The PDK used here is ASAP7 with modified .lib files: the timing, capacitance and power values were changed, while the .lef, .gds and wire RC files are unchanged. All results below are for the modified .lib, and differ from what the original PDK gives.

**src/rtl/hazard_pkg.sv**
```systemverilog
// Shared types and helpers for the hazard scoreboard.
// - sb_entry_t : one tracked pipeline stage {valid, addr, is_load}
// - CTL_*      : control-hazard channel indices
// - sel_width  : width of a per-port bypass stage select
package hazard_pkg;

    // Entries carry a fixed-width address; designs with narrower ADDR_W zero-extend.
    localparam int unsigned SB_ADDR_W_MAX = 16;

    localparam int unsigned CTL_CALL   = 0;
    localparam int unsigned CTL_RET    = 1;
    localparam int unsigned CTL_BRANCH = 2;

    typedef struct packed {
        logic                     valid;
        logic [SB_ADDR_W_MAX-1:0] addr;
        logic                     is_load;
    } sb_entry_t;

    // Stage select encodes 0 (register file) up to DEPTH.
    function automatic int unsigned sel_width(input int unsigned depth);
        return $clog2(depth + 1);
    endfunction

endpackage

```
**src/rtl/hazard_port_match.sv**
```systemverilog
// Youngest-match priority encoder for a single decode read port.
// Ports:
//   entries_i : scoreboard, index k holds stage k+1
//   rd_en_i   : port read enable
//   rd_addr_i : port read address
//   hazard_o  : this port must stall
//   sel_o     : bypass stage select, 0 = register file
module hazard_port_match
    import hazard_pkg::*;
#(
    parameter int unsigned ADDR_W     = 5,
    parameter int unsigned DEPTH      = 4,
    parameter int unsigned SEL_W      = 3,
    parameter int unsigned FWD_EN     = 0,
    parameter int unsigned ALU_READY  = 2,
    parameter int unsigned LOAD_READY = 3,
    parameter int unsigned ZERO_HARD  = 0
) (
    input  sb_entry_t [DEPTH-1:0] entries_i,
    input  logic                  rd_en_i,
    input  logic [ADDR_W-1:0]     rd_addr_i,
    output logic                  hazard_o,
    output logic [SEL_W-1:0]      sel_o
);

    logic [SB_ADDR_W_MAX-1:0] rd_ext;
    logic                     blocked;
    logic                     hit;
    int                       hit_stage;
    logic                     hit_load;

    assign blocked = (ZERO_HARD != 0) && (rd_addr_i == '0);

    always_comb begin
        rd_ext                = '0;
        rd_ext[ADDR_W-1:0]    = rd_addr_i;
    end

    always_comb begin
        hit       = 1'b0;
        hit_stage = 0;
        hit_load  = 1'b0;
        // Scan oldest to youngest so the youngest match overwrites older ones.
        for (int k = int'(DEPTH) - 1; k >= 0; k--) begin
            if (rd_en_i && !blocked && entries_i[k].valid && (entries_i[k].addr == rd_ext)) begin
                hit       = 1'b1;
                hit_stage = k + 1;
                hit_load  = entries_i[k].is_load;
            end
        end
    end

    always_comb begin
        hazard_o = 1'b0;
        sel_o    = '0;
        if (hit) begin
            if (FWD_EN == 0) begin
                hazard_o = 1'b1;
            end else if (hit_stage >= (hit_load ? int'(LOAD_READY) : int'(ALU_READY))) begin
                sel_o = SEL_W'(hit_stage);
            end else begin
                hazard_o = 1'b1;
            end
        end
    end

endmodule

```
**src/rtl/hazard_scoreboard.sv**
```systemverilog
// Decode-stage data/control hazard scoreboard with optional forwarding.
// Ports:
//   clk_i, rst_i        : clock, asynchronous active-high reset
//   freeze_i            : global hold, scoreboard does not shift
//   flush_i             : kill decode instruction, bubble enters stage 1
//   wr_en_i/addr/is_load: decode instruction destination info
//   rd_en_i, rd_addr_i  : per-port read requests (packed addresses)
//   ctl_set_i/ctl_clr_i : per-channel control-hazard flag set/clear
//   data_hazard_o       : stall decode this cycle
//   control_hazard_o    : OR of control flags
//   fwd_sel_o           : per-port bypass stage select, 0 = register file
//   stall_cnt_o         : saturating count of hazard cycles
module hazard_scoreboard
    import hazard_pkg::*;
#(
    parameter int unsigned ADDR_W     = 5,
    parameter int unsigned NUM_RD     = 2,
    parameter int unsigned DEPTH      = 4,
    parameter int unsigned NUM_CTL    = 3,
    parameter int unsigned FWD_EN     = 0,
    parameter int unsigned ALU_READY  = 2,
    parameter int unsigned LOAD_READY = 3,
    parameter int unsigned ZERO_HARD  = 0
) (
    input  logic                                 clk_i,
    input  logic                                 rst_i,
    input  logic                                 freeze_i,
    input  logic                                 flush_i,
    input  logic                                 wr_en_i,
    input  logic [ADDR_W-1:0]                    wr_addr_i,
    input  logic                                 wr_is_load_i,
    input  logic [NUM_RD-1:0]                    rd_en_i,
    input  logic [NUM_RD*ADDR_W-1:0]             rd_addr_i,
    input  logic [NUM_CTL-1:0]                   ctl_set_i,
    input  logic [NUM_CTL-1:0]                   ctl_clr_i,
    output logic                                 data_hazard_o,
    output logic                                 control_hazard_o,
    output logic [NUM_RD*sel_width(DEPTH)-1:0]   fwd_sel_o,
    output logic [15:0]                          stall_cnt_o
);

    localparam int unsigned SEL_W = sel_width(DEPTH);

    sb_entry_t [DEPTH-1:0] sb_q, sb_d;
    sb_entry_t             new_entry;
    logic [NUM_CTL-1:0]    ctl_q, ctl_d;
    logic [15:0]           stall_cnt_q, stall_cnt_d;
    logic [NUM_RD-1:0]     port_hazard;

    for (genvar g = 0; g < NUM_RD; g++) begin : g_port
        hazard_port_match #(
            .ADDR_W     (ADDR_W),
            .DEPTH      (DEPTH),
            .SEL_W      (SEL_W),
            .FWD_EN     (FWD_EN),
            .ALU_READY  (ALU_READY),
            .LOAD_READY (LOAD_READY),
            .ZERO_HARD  (ZERO_HARD)
        ) u_match (
            .entries_i (sb_q),
            .rd_en_i   (rd_en_i[g]),
            .rd_addr_i (rd_addr_i[g*ADDR_W +: ADDR_W]),
            .hazard_o  (port_hazard[g]),
            .sel_o     (fwd_sel_o[g*SEL_W +: SEL_W])
        );
    end

    assign data_hazard_o    = |port_hazard;
    assign control_hazard_o = |ctl_q;
    assign stall_cnt_o      = stall_cnt_q;

    // A stalled, flushed or r0-targeting decode instruction enters as a bubble.
    always_comb begin
        new_entry                  = '0;
        new_entry.addr[ADDR_W-1:0] = wr_addr_i;
        new_entry.is_load          = wr_is_load_i;
        new_entry.valid            = wr_en_i & ~data_hazard_o & ~flush_i &
                                     ~((ZERO_HARD != 0) && (wr_addr_i == '0));
    end

    always_comb begin
        sb_d = sb_q;
        if (!freeze_i) begin
            sb_d = {sb_q[DEPTH-2:0], new_entry};
        end
    end

    // Clear wins over set; flags ignore freeze.
    assign ctl_d = (ctl_q | ctl_set_i) & ~ctl_clr_i;

    always_comb begin
        stall_cnt_d = stall_cnt_q;
        if ((data_hazard_o || control_hazard_o) && (stall_cnt_q != 16'hFFFF)) begin
            stall_cnt_d = stall_cnt_q + 16'd1;
        end
    end

    always_ff @(posedge clk_i or posedge rst_i) begin
        if (rst_i) begin
            sb_q        <= '0;
            ctl_q       <= '0;
            stall_cnt_q <= '0;
        end else begin
            sb_q        <= sb_d;
            ctl_q       <= ctl_d;
            stall_cnt_q <= stall_cnt_d;
        end
    end

endmodule

```
**config.mk**
```make
export PLATFORM = asap7
export DESIGN_NAME = hazard_scoreboard
export DESIGN_NICKNAME = d
export VERILOG_FILES = /design/src/rtl/hazard_pkg.sv /design/src/rtl/hazard_port_match.sv /design/src/rtl/hazard_scoreboard.sv
export SDC_FILE = /design/constraint.sdc
export NUM_CORES = 1
export LEC_CHECK = 0
export BC_NLDM_LIB_FILES = /design/modified/asap7sc7p5t_AO_RVT_FF_nldm_211120.lib /design/modified/asap7sc7p5t_INVBUF_RVT_FF_nldm_220122.lib /design/modified/asap7sc7p5t_OA_RVT_FF_nldm_211120.lib /design/modified/asap7sc7p5t_SIMPLE_RVT_FF_nldm_211120.lib /design/modified/asap7sc7p5t_SEQ_RVT_FF_nldm_220123.lib
export BUFFER_PORTS_ARGS = -buffer_cell BUFx3_ASAP7_75t_R
export CAP_MARGIN = 20
export CORE_MARGIN = 1.5
export CORE_UTILIZATION = 60
export CORNER = BC
export CTS_BUF_LIST = BUFx4_ASAP7_75t_R
export DETAILED_ROUTE_END_ITERATION = 10
export GPL_TIMING_DRIVEN = 0
export PLACE_DENSITY = 0.95
export SETUP_SLACK_MARGIN = 30.0
export SLEW_MARGIN = 20
export SYNTH_ARGS = -nofsm -noshare
export SYNTH_HDL_FRONTEND = slang
export SYNTH_SLANG_ARGS = --single-unit
```
**constraint.sdc**
```tcl
# times in ps, capacitances in fF
create_clock -name clk_i -period 940 [get_ports clk_i]
set_input_delay 47 -clock clk_i [delete_from_list [all_inputs] [get_ports clk_i]]
set_output_delay 47 -clock clk_i [all_outputs]
set_load 5 [all_outputs]
```
**asap7_excerpts/config.mk**
```make
# Excerpt of asap7/config.mk
# A value set with ?= is a default, which the design's own settings replace.
export DONT_USE_CELLS          = *x1p*_ASAP7* *xp*_ASAP7*
export DONT_USE_CELLS          += SDF* ICG*
export MIN_ROUTING_LAYER       ?= M2
export MIN_CLK_ROUTING_LAYER   ?= M4
export MAX_ROUTING_LAYER       ?= M7
```
**asap7_excerpts/tech.lef**
```lef
# Excerpt of asap7/lef/asap7_tech_1x_201209.lef
LAYER M1
  TYPE ROUTING ;
  DIRECTION VERTICAL ;
  PITCH 0.036 ;
  WIDTH 0.018 ;
END M1
LAYER M2
  TYPE ROUTING ;
  DIRECTION HORIZONTAL ;
  WIDTH 0.018 ;
  PITCH 0.045 0.036 ;
END M2
LAYER M3
  TYPE ROUTING ;
  DIRECTION VERTICAL ;
  PITCH 0.036 ;
  WIDTH 0.018 ;
END M3
LAYER M4
  TYPE ROUTING ;
  DIRECTION HORIZONTAL ;
  PITCH 0.048 ;
  WIDTH 0.024 ;
END M4
LAYER M5
  TYPE ROUTING ;
  DIRECTION VERTICAL ;
  PITCH 0.048 ;
  WIDTH 0.024 ;
END M5
LAYER M6
  TYPE ROUTING ;
  DIRECTION HORIZONTAL ;
  PITCH 0.064 ;
  WIDTH 0.032 ;
END M6
LAYER M7
  TYPE ROUTING ;
  DIRECTION VERTICAL ;
  PITCH 0.064 ;
  WIDTH 0.032 ;
  TYPE ROUTING ;
  DIRECTION VERTICAL ;
END M7
# Excerpt of asap7/lef/asap7sc7p5t_28_R_1x_220121a.lef
SITE asap7sc7p5t
  CLASS CORE ;
  SIZE 0.054 BY 0.270 ;
END asap7sc7p5t
```
**asap7_excerpts/setRC.tcl**
```tcl
# Excerpt of asap7/setRC.tcl
# kohm/um and fF/um, for estimates until the routed wires are extracted.
set_layer_rc -layer M2 -resistance 4.62311E-02 -capacitance 1.84542E-01
set_layer_rc -layer M3 -resistance 3.63251E-02 -capacitance 1.53955E-01
set_layer_rc -layer M4 -resistance 2.03083E-02 -capacitance 1.89434E-01
set_layer_rc -layer M5 -resistance 1.93005E-02 -capacitance 1.71593E-01
set_layer_rc -layer M6 -resistance 1.18619E-02 -capacitance 1.76146E-01
set_layer_rc -layer M7 -resistance 1.25311E-02 -capacitance 1.47030E-01
set_wire_rc -signal -resistance 3.23151E-02 -capacitance 1.73323E-01
set_wire_rc -clock -resistance 5.13971E-02 -capacitance 1.44549E-01
```
**asap7_excerpts/modified/cells.lib**
```liberty
/* Modified .lib (not the original ASAP7 values) */
/* An excerpt, not the whole library; the values are the modified ones that the flow read. It holds,
   for a selection of cell families, the type with the most instances after synthesis. It also
   covers part of the worst setup path after layout. Some of that path's arcs have their delay
   table, with only the index points near the path's slews and loads. Of an arc's conditions, only
   those that set its delay on the path are kept. Further tables are examples, with their first few
   index points only. Units and nominal conditions, the same in each file, are given once. Other
   cells, attributes and tables are omitted. */
/* /design/modified/asap7sc7p5t_AO_RVT_FF_nldm_211120.lib (modified) */
library (asap7sc7p5t_AO_RVT_FF_nldm_211120) {
  delay_model : table_lookup;
  capacitive_load_unit (1,ff);
  leakage_power_unit : "1pW";
  time_unit : "1ps";
  voltage_unit : "1V";
  nom_voltage : 0.77;
  lu_table_template (delay_template_7x7_x1) {
    variable_1 : input_net_transition;
    variable_2 : total_output_net_capacitance;
  }
  cell (AO21x1_ASAP7_75t_R) {
    area : 0.08748;
    leakage_power () {
      value : 54.9501;
    }
    pin (Y) {
      direction : output;
      function : "(A1 * A2) + (B)";
      max_capacitance : 46.08;
    }
    pin (A1) {
      direction : input;
      capacitance : 0.458806;
      rise_capacitance : 0.458806;
      fall_capacitance : 0.452582;
    }
    pin (A2) {
      direction : input;
      capacitance : 0.469288;
      rise_capacitance : 0.469288;
      fall_capacitance : 0.469161;
    }
    pin (B) {
      direction : input;
      capacitance : 0.469503;
      rise_capacitance : 0.463845;
      fall_capacitance : 0.469503;
    }
  }
  cell (AO32x1_ASAP7_75t_R) {
    area : 0.11664;
    pin (Y) {
      direction : output;
      function : "(A1 * A2 * A3) + (B1 * B2)";
      max_capacitance : 46.08;
      timing () {
        related_pin : "B1";
        timing_sense : positive_unate;
        timing_type : combinational;
        when : "(A1 * A2 * !A3 * B2)";
        cell_rise (delay_template_7x7_x1) {
          index_1 ("10, 20");
          index_2 ("1.44, 2.88");
          values ( \
            "33.545, 40.9317", \
            "37.7798, 45.1608" \
          );
        }
      }
    }
    pin (A1) {
      direction : input;
      capacitance : 0.41139;
      rise_capacitance : 0.407764;
      fall_capacitance : 0.41139;
    }
    pin (A2) {
      direction : input;
      capacitance : 0.347605;
      rise_capacitance : 0.347605;
      fall_capacitance : 0.345127;
    }
    pin (A3) {
      direction : input;
      capacitance : 0.382912;
      rise_capacitance : 0.382912;
      fall_capacitance : 0.380236;
    }
    pin (B1) {
      direction : input;
      capacitance : 0.359573;
      rise_capacitance : 0.359018;
      fall_capacitance : 0.359573;
    }
    pin (B2) {
      direction : input;
      capacitance : 0.327886;
      rise_capacitance : 0.327886;
      fall_capacitance : 0.324087;
    }
  }
}
/* /design/modified/asap7sc7p5t_INVBUF_RVT_FF_nldm_220122.lib (modified) */
library (asap7sc7p5t_INVBUF_RVT_FF_nldm_211120) {
  lu_table_template (delay_template_7x7_x1) {
    variable_1 : input_net_transition;
    variable_2 : total_output_net_capacitance;
  }
  cell (BUFx2_ASAP7_75t_R) {
    area : 0.0729;
    leakage_power () {
      value : 119.161;
    }
    pin (Y) {
      direction : output;
      function : "A";
      max_capacitance : 92.16;
    }
    pin (A) {
      direction : input;
      capacitance : 0.427011;
      rise_capacitance : 0.427011;
      fall_capacitance : 0.426762;
    }
  }
  cell (BUFx3_ASAP7_75t_R) {
    area : 0.08748;
    pin (Y) {
      direction : output;
      function : "A";
      max_capacitance : 92.16;
      timing () {
        related_pin : "A";
        timing_sense : positive_unate;
        timing_type : combinational;
        cell_rise (delay_template_7x7_x1) {
          index_1 ("20, 40");
          index_2 ("2.88, 5.76");
          values ( \
            "28.6918, 33.4468", \
            "34.6507, 39.4592" \
          );
        }
      }
    }
    pin (A) {
      direction : input;
      capacitance : 0.5132;
      rise_capacitance : 0.513091;
      fall_capacitance : 0.5132;
    }
  }
  cell (INVx1_ASAP7_75t_R) {
    area : 0.04374;
    leakage_power () {
      value : 47.6197;
    }
    pin (Y) {
      direction : output;
      function : "!A";
      max_capacitance : 46.08;
      timing () {
        related_pin : "A";
        timing_sense : negative_unate;
        timing_type : combinational;
        cell_rise (delay_template_7x7_x1) {
          index_1 ("5, 10, 20");
          index_2 ("0.72, 1.44");
          values ( \
            "6.48656, 8.95298", \
            "8.33247, 11.0532", \
            "10.9448, 14.5588" \
          );
        }
      }
    }
    pin (A) {
      direction : input;
      capacitance : 0.642693;
      rise_capacitance : 0.642657;
      fall_capacitance : 0.642693;
    }
  }
}
/* /design/modified/asap7sc7p5t_OA_RVT_FF_nldm_211120.lib (modified) */
library (asap7sc7p5t_OA_RVT_FF_nldm_211120) {
  lu_table_template (delay_template_7x7_x1) {
    variable_1 : input_net_transition;
    variable_2 : total_output_net_capacitance;
  }
  power_lut_template (power_template_7x7_x1) {
    variable_1 : input_transition_time;
    variable_2 : total_output_net_capacitance;
  }
  cell (OA21x2_ASAP7_75t_R) {
    area : 0.10206;
    leakage_power () {
      value : 121.945;
    }
    pin (Y) {
      direction : output;
      function : "(A1 * B) + (A2 * B)";
      max_capacitance : 92.16;
      timing () {
        related_pin : "A1";
        timing_sense : positive_unate;
        timing_type : combinational;
        cell_rise (delay_template_7x7_x1) {
          index_1 ("5, 10");
          index_2 ("1.44, 2.88, 5.76");
          values ( \
            "25.0904, 29.1499, 36.1037", \
            "27.4348, 31.4954, 38.4437" \
          );
        }
      }
      internal_power () {
        related_pin : "B";
        when : "(!A1 * A2)";
        rise_power (power_template_7x7_x1) {
          index_1 ("5, 10");
          index_2 ("1.44, 2.88, 5.76");
          values ( \
            "0.291852, 0.305358, 0.320409", \
            "0.283921, 0.296531, 0.312382" \
          );
        }
      }
    }
    pin (A1) {
      direction : input;
      capacitance : 0.476135;
      rise_capacitance : 0.469792;
      fall_capacitance : 0.476135;
    }
    pin (A2) {
      direction : input;
      capacitance : 0.499337;
      rise_capacitance : 0.499337;
      fall_capacitance : 0.499284;
    }
    pin (B) {
      direction : input;
      capacitance : 0.489967;
      rise_capacitance : 0.489967;
      fall_capacitance : 0.484524;
    }
  }
}
/* /design/modified/asap7sc7p5t_SIMPLE_RVT_FF_nldm_211120.lib (modified) */
library (asap7sc7p5t_SIMPLE_RVT_FF_nldm_250407) {
  lu_table_template (delay_template_7x7) {
    variable_1 : input_net_transition;
    variable_2 : total_output_net_capacitance;
  }
  power_lut_template (power_template_7x7) {
    variable_1 : input_transition_time;
    variable_2 : total_output_net_capacitance;
  }
  cell (AND4x1_ASAP7_75t_R) {
    area : 0.10206;
    cell_leakage_power : 44.4198;
    leakage_power () {
      value : 44.4198;
    }
    pin (Y) {
      direction : output;
      function : "(A * B * C * D)";
      max_capacitance : 46.08;
      timing () {
        related_pin : "D";
        timing_sense : positive_unate;
        timing_type : combinational;
        cell_rise (delay_template_7x7) {
          index_1 ("5, 10, 20, 40");
          index_2 ("0.72, 1.44");
          values ( \
            "21.5407, 24.4278", \
            "22.1376, 25.022", \
            "23.1777, 26.0617", \
            "24.6138, 27.5692" \
          );
        }
      }
    }
    pin (A) {
      direction : input;
      capacitance : 0.526072;
      rise_capacitance : 0.52511;
      fall_capacitance : 0.526072;
    }
    pin (B) {
      direction : input;
      capacitance : 0.491087;
      rise_capacitance : 0.491087;
      fall_capacitance : 0.482653;
    }
    pin (C) {
      direction : input;
      capacitance : 0.489689;
      rise_capacitance : 0.489689;
      fall_capacitance : 0.480506;
    }
    pin (D) {
      direction : input;
      capacitance : 0.504045;
      rise_capacitance : 0.504045;
      fall_capacitance : 0.494278;
    }
  }
  cell (NAND2x1_ASAP7_75t_R) {
    area : 0.08748;
    cell_leakage_power : 51.116;
    leakage_power () {
      value : 51.116;
    }
    pin (Y) {
      direction : output;
      function : "(!A) + (!B)";
      max_capacitance : 46.08;
      timing () {
        related_pin : "A";
        timing_sense : negative_unate;
        timing_type : combinational;
        cell_rise (delay_template_7x7) {
          index_1 ("40, 80, 160");
          index_2 ("2.88, 5.76");
          values ( \
            "29.358, 39.5182", \
            "39.7154, 53.0012", \
            "54.8578, 72.2473" \
          );
        }
      }
    }
    pin (A) {
      direction : input;
      capacitance : 0.981872;
      rise_capacitance : 0.981872;
      fall_capacitance : 0.951232;
    }
    pin (B) {
      direction : input;
      capacitance : 0.9833;
      rise_capacitance : 0.981835;
      fall_capacitance : 0.9833;
    }
  }
  cell (NOR2x1_ASAP7_75t_R) {
    area : 0.08748;
    cell_leakage_power : 30.7348;
    leakage_power () {
      value : 30.7348;
    }
    pin (Y) {
      direction : output;
      function : "(!A * !B)";
      max_capacitance : 46.08;
    }
    pin (A) {
      direction : input;
      capacitance : 0.893341;
      rise_capacitance : 0.863255;
      fall_capacitance : 0.893341;
    }
    pin (B) {
      direction : input;
      capacitance : 0.905436;
      rise_capacitance : 0.905436;
      fall_capacitance : 0.903829;
    }
  }
  cell (NOR3x1_ASAP7_75t_R) {
    area : 0.16038;
    pin (Y) {
      direction : output;
      function : "(!A * !B * !C)";
      max_capacitance : 46.08;
      timing () {
        related_pin : "C";
        timing_sense : negative_unate;
        timing_type : combinational;
        cell_fall (delay_template_7x7) {
          index_1 ("20, 40");
          index_2 ("5.76, 11.52, 23.04");
          values ( \
            "26.7919, 40.5009, 67.6398", \
            "33.2505, 47.0342, 74.1937" \
          );
        }
      }
    }
    pin (A) {
      direction : input;
      capacitance : 1.17689;
      rise_capacitance : 1.17689;
      fall_capacitance : 1.17303;
    }
    pin (B) {
      direction : input;
      capacitance : 1.14512;
      rise_capacitance : 1.10472;
      fall_capacitance : 1.14512;
    }
    pin (C) {
      direction : input;
      capacitance : 1.1129;
      rise_capacitance : 1.06811;
      fall_capacitance : 1.1129;
    }
  }
  cell (OR3x1_ASAP7_75t_R) {
    area : 0.08748;
    cell_leakage_power : 88.0961;
    leakage_power () {
      value : 88.0961;
    }
    pin (Y) {
      direction : output;
      function : "(A) + (B) + (C)";
      max_capacitance : 46.08;
      timing () {
        related_pin : "A";
        timing_sense : positive_unate;
        timing_type : combinational;
        cell_rise (delay_template_7x7) {
          index_1 ("5, 10, 20");
          index_2 ("0.72, 1.44, 2.88");
          values ( \
            "9.48625, 11.4628, 15.1675", \
            "10.8226, 12.8016, 16.5135", \
            "12.6479, 14.6555, 18.4181" \
          );
        }
      }
    }
    pin (A) {
      direction : input;
      capacitance : 0.601399;
      rise_capacitance : 0.601399;
      fall_capacitance : 0.60027;
    }
    pin (B) {
      direction : input;
      capacitance : 0.564132;
      rise_capacitance : 0.553343;
      fall_capacitance : 0.564132;
    }
    pin (C) {
      direction : input;
      capacitance : 0.594567;
      rise_capacitance : 0.58251;
      fall_capacitance : 0.594567;
    }
  }
  cell (TIEHIx1_ASAP7_75t_R) {
    area : 0.04374;
    cell_leakage_power : 1.01187;
    leakage_power () {
      value : 1.01187;
    }
    pin (H) {
      direction : output;
      function : "1";
    }
  }
  cell (XOR2x2_ASAP7_75t_R) {
    area : 0.16038;
    cell_leakage_power : 118.29;
    leakage_power () {
      value : 118.29;
    }
    pin (Y) {
      direction : output;
      function : "(A * !B) + (!A * B)";
      max_capacitance : 92.16;
      timing () {
        related_pin : "A";
        timing_sense : non_unate;
        timing_type : combinational;
        cell_rise (delay_template_7x7) {
          index_1 ("40, 80, 160");
          index_2 ("1.44, 2.88, 5.76");
          values ( \
            "57.755, 62.5618, 70.7719", \
            "68.1023, 72.9221, 81.1333", \
            "83.5745, 88.4006, 96.6432" \
          );
        }
      }
      internal_power () {
        related_pin : "B";
        rise_power (power_template_7x7) {
          index_1 ("5, 10");
          index_2 ("1.44, 2.88, 5.76");
          values ( \
            "2.08719, 2.10899, 2.14496", \
            "2.06743, 2.09363, 2.12209" \
          );
        }
      }
    }
    pin (A) {
      direction : input;
      capacitance : 0.726953;
      rise_capacitance : 0.670665;
      fall_capacitance : 0.726953;
    }
    pin (B) {
      direction : input;
      capacitance : 0.78967;
      rise_capacitance : 0.78967;
      fall_capacitance : 0.784896;
    }
  }
}
/* /design/modified/asap7sc7p5t_SEQ_RVT_FF_nldm_220123.lib (modified) */
library (asap7sc7p5t_SEQ_RVT_FF_nldm_220123) {
  lu_table_template (delay_template_7x7) {
    variable_1 : input_net_transition;
    variable_2 : total_output_net_capacitance;
  }
  power_lut_template (passive_power_template_7x1) {
    variable_1 : input_transition_time;
  }
  cell (DFFASRHQNx1_ASAP7_75t_R) {
    area : 0.37908;
    leakage_power () {
      value : 183.044;
    }
    pin (QN) {
      direction : output;
      function : "IQN";
      max_capacitance : 46.08;
      timing () {
        related_pin : "CLK";
        timing_sense : non_unate;
        timing_type : rising_edge;
        cell_fall (delay_template_7x7) {
          index_1 ("10, 20, 40");
          index_2 ("2.88, 5.76");
          values ( \
            "59.4022, 71.2476", \
            "62.8519, 74.6979", \
            "67.9411, 79.7967" \
          );
        }
      }
    }
    pin (CLK) {
      direction : input;
      capacitance : 0.477994;
      rise_capacitance : 0.477994;
      fall_capacitance : 0.47781;
      internal_power () {
        when : "(!D * !RESETN * !SETN * !QN)";
        rise_power (passive_power_template_7x1) {
          index_1 ("5, 10");
          values ( \
            "0.471645, 0.464821" \
          );
        }
      }
    }
    pin (D) {
      direction : input;
      capacitance : 0.592258;
      rise_capacitance : 0.592258;
      fall_capacitance : 0.589485;
    }
    pin (RESETN) {
      direction : input;
      capacitance : 0.762764;
      rise_capacitance : 0.762764;
      fall_capacitance : 0.760288;
    }
    pin (SETN) {
      direction : input;
      capacitance : 1.10624;
      rise_capacitance : 1.104;
      fall_capacitance : 1.10624;
    }
    ff (IQN,IQNN) {
      clear : "!SETN";
      clocked_on : "CLK";
      next_state : "!D";
      preset : "!RESETN";
    }
  }
}
```
The following results are with the modified .lib, not the original.
The excerpt's cells in the synthesized netlist

Cells by type:

| library cell                  | count | area of all instances (µm²) |
|---|---|---|
| DFFASRHQNx1                   | 43    | 16.300 |
| INVx1                         | 41    | 1.793 |
| XOR2x2                        | 37    | 5.934 |
| OA21x2                        | 28    | 2.858 |
| NAND2x1                       | 27    | 2.362 |
| BUFx2                         | 18    | 1.312 |
| AND4x1                        | 13    | 1.327 |
| AO21x1                        | 11    | 0.962 |
| OR3x1                         | 9     | 0.787 |
| NOR2x1                        | 7     | 0.612 |
| AO32x1                        | 2     | 0.233 |
| NOR3x1                        | 1     | 0.160 |
| BUFx3                         | 1     | 0.087 |
| TIEHIx1                       | 1     | 0.044 |
| types not in the excerpt (18) | 66    | 7.684 |
| all cells                     | 305   | 42.457 |

Worst setup path after layout, arc by arc

With extracted wires. A load is pins plus wire; the timer also models wire resistance, so a delay can differ from the table's value at that load.

Path type: register -> output
Clock arrival at the launching flip-flop: 69.9 ps

Arc by arc:

| library cell | timing arc | edge in and out | wire delay to the input (ps) | input slew (ps) | fanout | output load (fF) | arc delay (ps) | output arrival (ps) |
|---|---|---|---|---|---|---|---|---|
| DFFASRHQNx1  | CLK to QN  | rise to fall    | 0.0                          | 28.5            | 4      | 4.17             | 70.0           | 139.9 |
| XOR2x2       | A to Y     | fall to rise    | 0.7                          | 42.8            | 1      | 0.93             | 56.8           | 197.4 |
| AND4x1       | D to Y     | rise to rise    | 0.1                          | 14.4            | 1      | 0.90             | 23.3           | 220.8 |
| AO32x1       | B1 to Y    | rise to rise    | 0.1                          | 11.4            | 2      | 1.88             | 36.3           | 257.2 |
| NOR3x1       | C to Y     | rise to fall    | 0.1                          | 26.6            | 8      | 5.95             | 29.0           | 286.3 |
| NAND2x1      | A to Y     | fall to rise    | 0.7                          | 41.1            | 5      | 3.63             | 32.1           | 319.2 |
| BUFx3        | A to Y     | rise to rise    | 0.5                          | 39.2            | 1      | 5.31             | 38.2           | 357.8 |

Arrival time: 358.5 ps
Required time: 893.0 ps
Slack: 534.5 ps

The following results are with the modified .lib, not the original.
==> flow_summary.yaml <==
outcome:
  status: "finished clean"
setup_path:
  critPathKind: "flip-flop to output pin"
  crit_path_end: "data_hazard_o"
  setup.worst_path.start: "sb_q[19]"
  critical_path.max_fanout: 8
  critical_path_arrival_ps: 359
  r2r_cells: 7
  cp-end-kind: "output pin"
  cp.required_ps: 893
  ff2ff_setup_slack_ps: 594
  r2r-end: "stall_cnt_o[0]"
  critPathLaunchType: "flip-flop"
  r2r-start: "sb_q[23]"
sta:
  clock.fmax_mhz: 2470
  skew_ps: 4.03
  hold_violations: 0
  rsz0062_at_grt: "no"
  setup_viol: 0
  finalMaxSlewViolations: 0
  fin_crit_sh: 0.431
  setup_slack_ps: 534
  timing.hold.ws_ps: 7.87
  maxSlewHeadroom: 0.461
  setup_tns_ps: 0
  worstMarginPinSlew_ps: 172
  period_minus_slack_ps: 406
clock_network:
  clock_sinks: 43
  numCtsBuffers: 5
  htreeDepth: 2
  cts_tree: "built"
  clock_latency_ps: 71
  cts_setup_buffers: 0
  cts_buffer_depth: 2
  cts-resized-gates: 0
  cts_hold_buf: 11
  cts_root_buffer: "BUFx4"
  clk_pin_slew_worst_paths_ps: 30
place:
  dp_hpwl_um: 686
  pre_cts_ws_ps: 602
  port-buffer-count: 44
  gp_congestion: 0.566
  postPlaceCellArea_um2: 50.1
  dpl.cell_count: 456
grt:
  grt_pass1_vias: 2963
  gr-total-overflow: 0
  grt_usage: 0.0825
  grt_max_degree: 44
  grt_pass1_wl_um: 1450
layout:
  final_core_util: 0.762
  fillCellCount: 347
  final-instance-count-excl-fill: 475
  antennaDiodeCount: 0
  drive_above_1_share: 0.419
  final_nets: 443
  syn2layout_area_growth_pct: 21.7
  stdcell_area_um2: 51.7
routing:
  viasPerCell: 6.56
  totalWireLength_um: 885
  first_iter_violations: 112
  drt-wirelength-per-cell_um: 1.86
  route.antenna.remaining_nets: 0
  first_pass_iters: 3
  vias: 3117
  drc: 0
synth:
  netlist_area_um2: 42.5
  syn_inst: 305
  netlist_top_cells_count: "DFFASRHQNx1 (43), INVx1 (41), XOR2x2 (37)"
  synthArstFlopShare: 1.00
  synth_top_cell_area_share: 0.384
  yosysMostFrequentCell: "DFFASRHQNx1"
  synth_cell_types: 32
  yosys_warnings: 1
  netlist.top_cell.by_area: "DFFASRHQNx1"
  synthTopCellsByArea: "DFFASRHQNx1 (38%), XOR2x2 (14%), OA21x2 (6.7%)"
  yosysSeqAreaShare: 0.384
  ys_seq_elements: 43
  syn_area_per_cell_um2: 0.139
  ys.flop_type: "DFFASRHQNx1"
power:
  power_density_nw_per_um2: 5660
  power.total_mw: 0.292
  pwr-share-comb: 0.437
  sw_frac_of_total: 0.279
  p_seq_frac: 0.409
  leakage_nw: 29.7
  internal_power_mw: 0.211
  p_sw_mw: 0.0815
  p_clk_frac: 0.154
  vdd_ir_drop_max_mv: 1.42
floorplanning:
  rows: 30
  start_util: 0.626
  die_area_um2: 130
  coreArea_um2: 67.8
  die_x_um: 11.4
  num_io_pins: 53
  fp.dieH_um: 11.4
min_path:
  min_path_type: "primary input to asynchronous set/reset pin"
flow_run:
  maxCapViolCount: 0
## area by class of cell
type / count / area, um^2 / share of cell area
Sequential cell: 43 / 16.3 / 0.315
Multi-Input combinational cell: 197 / 22.4 / 0.434
Tie cell: 49 / 2.14 / 0.0415
Clock buffer: 6 / 0.612 / 0.0118
Buffer: 22 / 1.84 / 0.0355
Timing Repair Buffer: 55 / 4.65 / 0.0900
Inverter: 41 / 1.81 / 0.0350
Tap cell: 60 / 1.75 / 0.0339
Clock inverter: 2 / 0.146 / 0.00282
## placed cells by master (no fill, tap or decap), types with 3 or more instances in the layout
| cell type | n |
|---|---|
| NAND2x1 | 27 |
| BUFx2 | 29 |
| BUFx3 | 45 |
| OR5x1 | 4 |
| OR4x1 | 8 |
| TIEHIx1 | 43 |
| AOI21x1 | 3 |
| OAI21x1 | 3 |
| INVx1 | 40 |
| OA21x2 | 28 |
| AND2x2 | 6 |
| DFFASRHQNx1 | 43 |
| NOR2x1 | 7 |
| AND3x1 | 9 |
| AO21x1 | 11 |
| XNOR2x2 | 4 |
| TIELOx1 | 6 |
| OA211x2 | 5 |
| OR3x1 | 9 |
| XOR2x2 | 37 |
| AND4x1 | 13 |
| BUFx6f | 3 |
| AOI22x1 | 5 |
| BUFx4 | 6 |
| OR2x2 | 5 |
## worst max-delay path, stage by stage, from the launching register on
cell and delay, ps:
DFFASRHQNx1 70, XOR2x2 57, AND4x1 23, AO32x1 36, NOR3x1 29, NAND2x1 32
BUFx3 38
## metal layers
metal	global-route usage	wire length, um
M5	0.0284	38
M6	0	0
M3	0.180	467
M4	0.0179	84
M7	0	0
M2	0.172	295
## worst min-delay path by stage
stage / endpoint / slack, ps / cells past startpoint
after floorplan: ctl_q[0] / 41 / 1
after global placement: ctl_q[0] / 50 / 1
after detailed placement: ctl_q[2] / 53 / 1
after CTS: ctl_q[0] / 11 / 4
after global routing: ctl_q[0] / 10 / 4
final: sb_q[23] / 8 / 2
## registers in the layout, summed over array words and instances, names as in the netlist
name / flops
sb_q: 24
stall_cnt_o: 16
ctl_q: 3
## power by group through the flow
stage | clock, mW | combinational [mW] | sequential [mW]
4_1_cts | 0.0452 | 0.128 | 0.120
5_1_grt | 0.0470 | 0.132 | 0.121
6_report | 0.0450 | 0.128 | 0.120
3_5_place_dp | 0 | 0.126 | 0.122
3_3_place_gp | 0 | 0.125 | 0.122
2_1_floorplan | 0 | 0.0997 | 0.120
## cell families after synthesis
family,share of synthesized area
other,0.00206
buffers and inverters,0.0855
AND/OR/NAND/NOR,0.198
AO/OA/AOI/OAI,0.176
flip-flops,0.384
XOR/XNOR,0.155
Note: power is estimated with default switching activity, not from simulation.
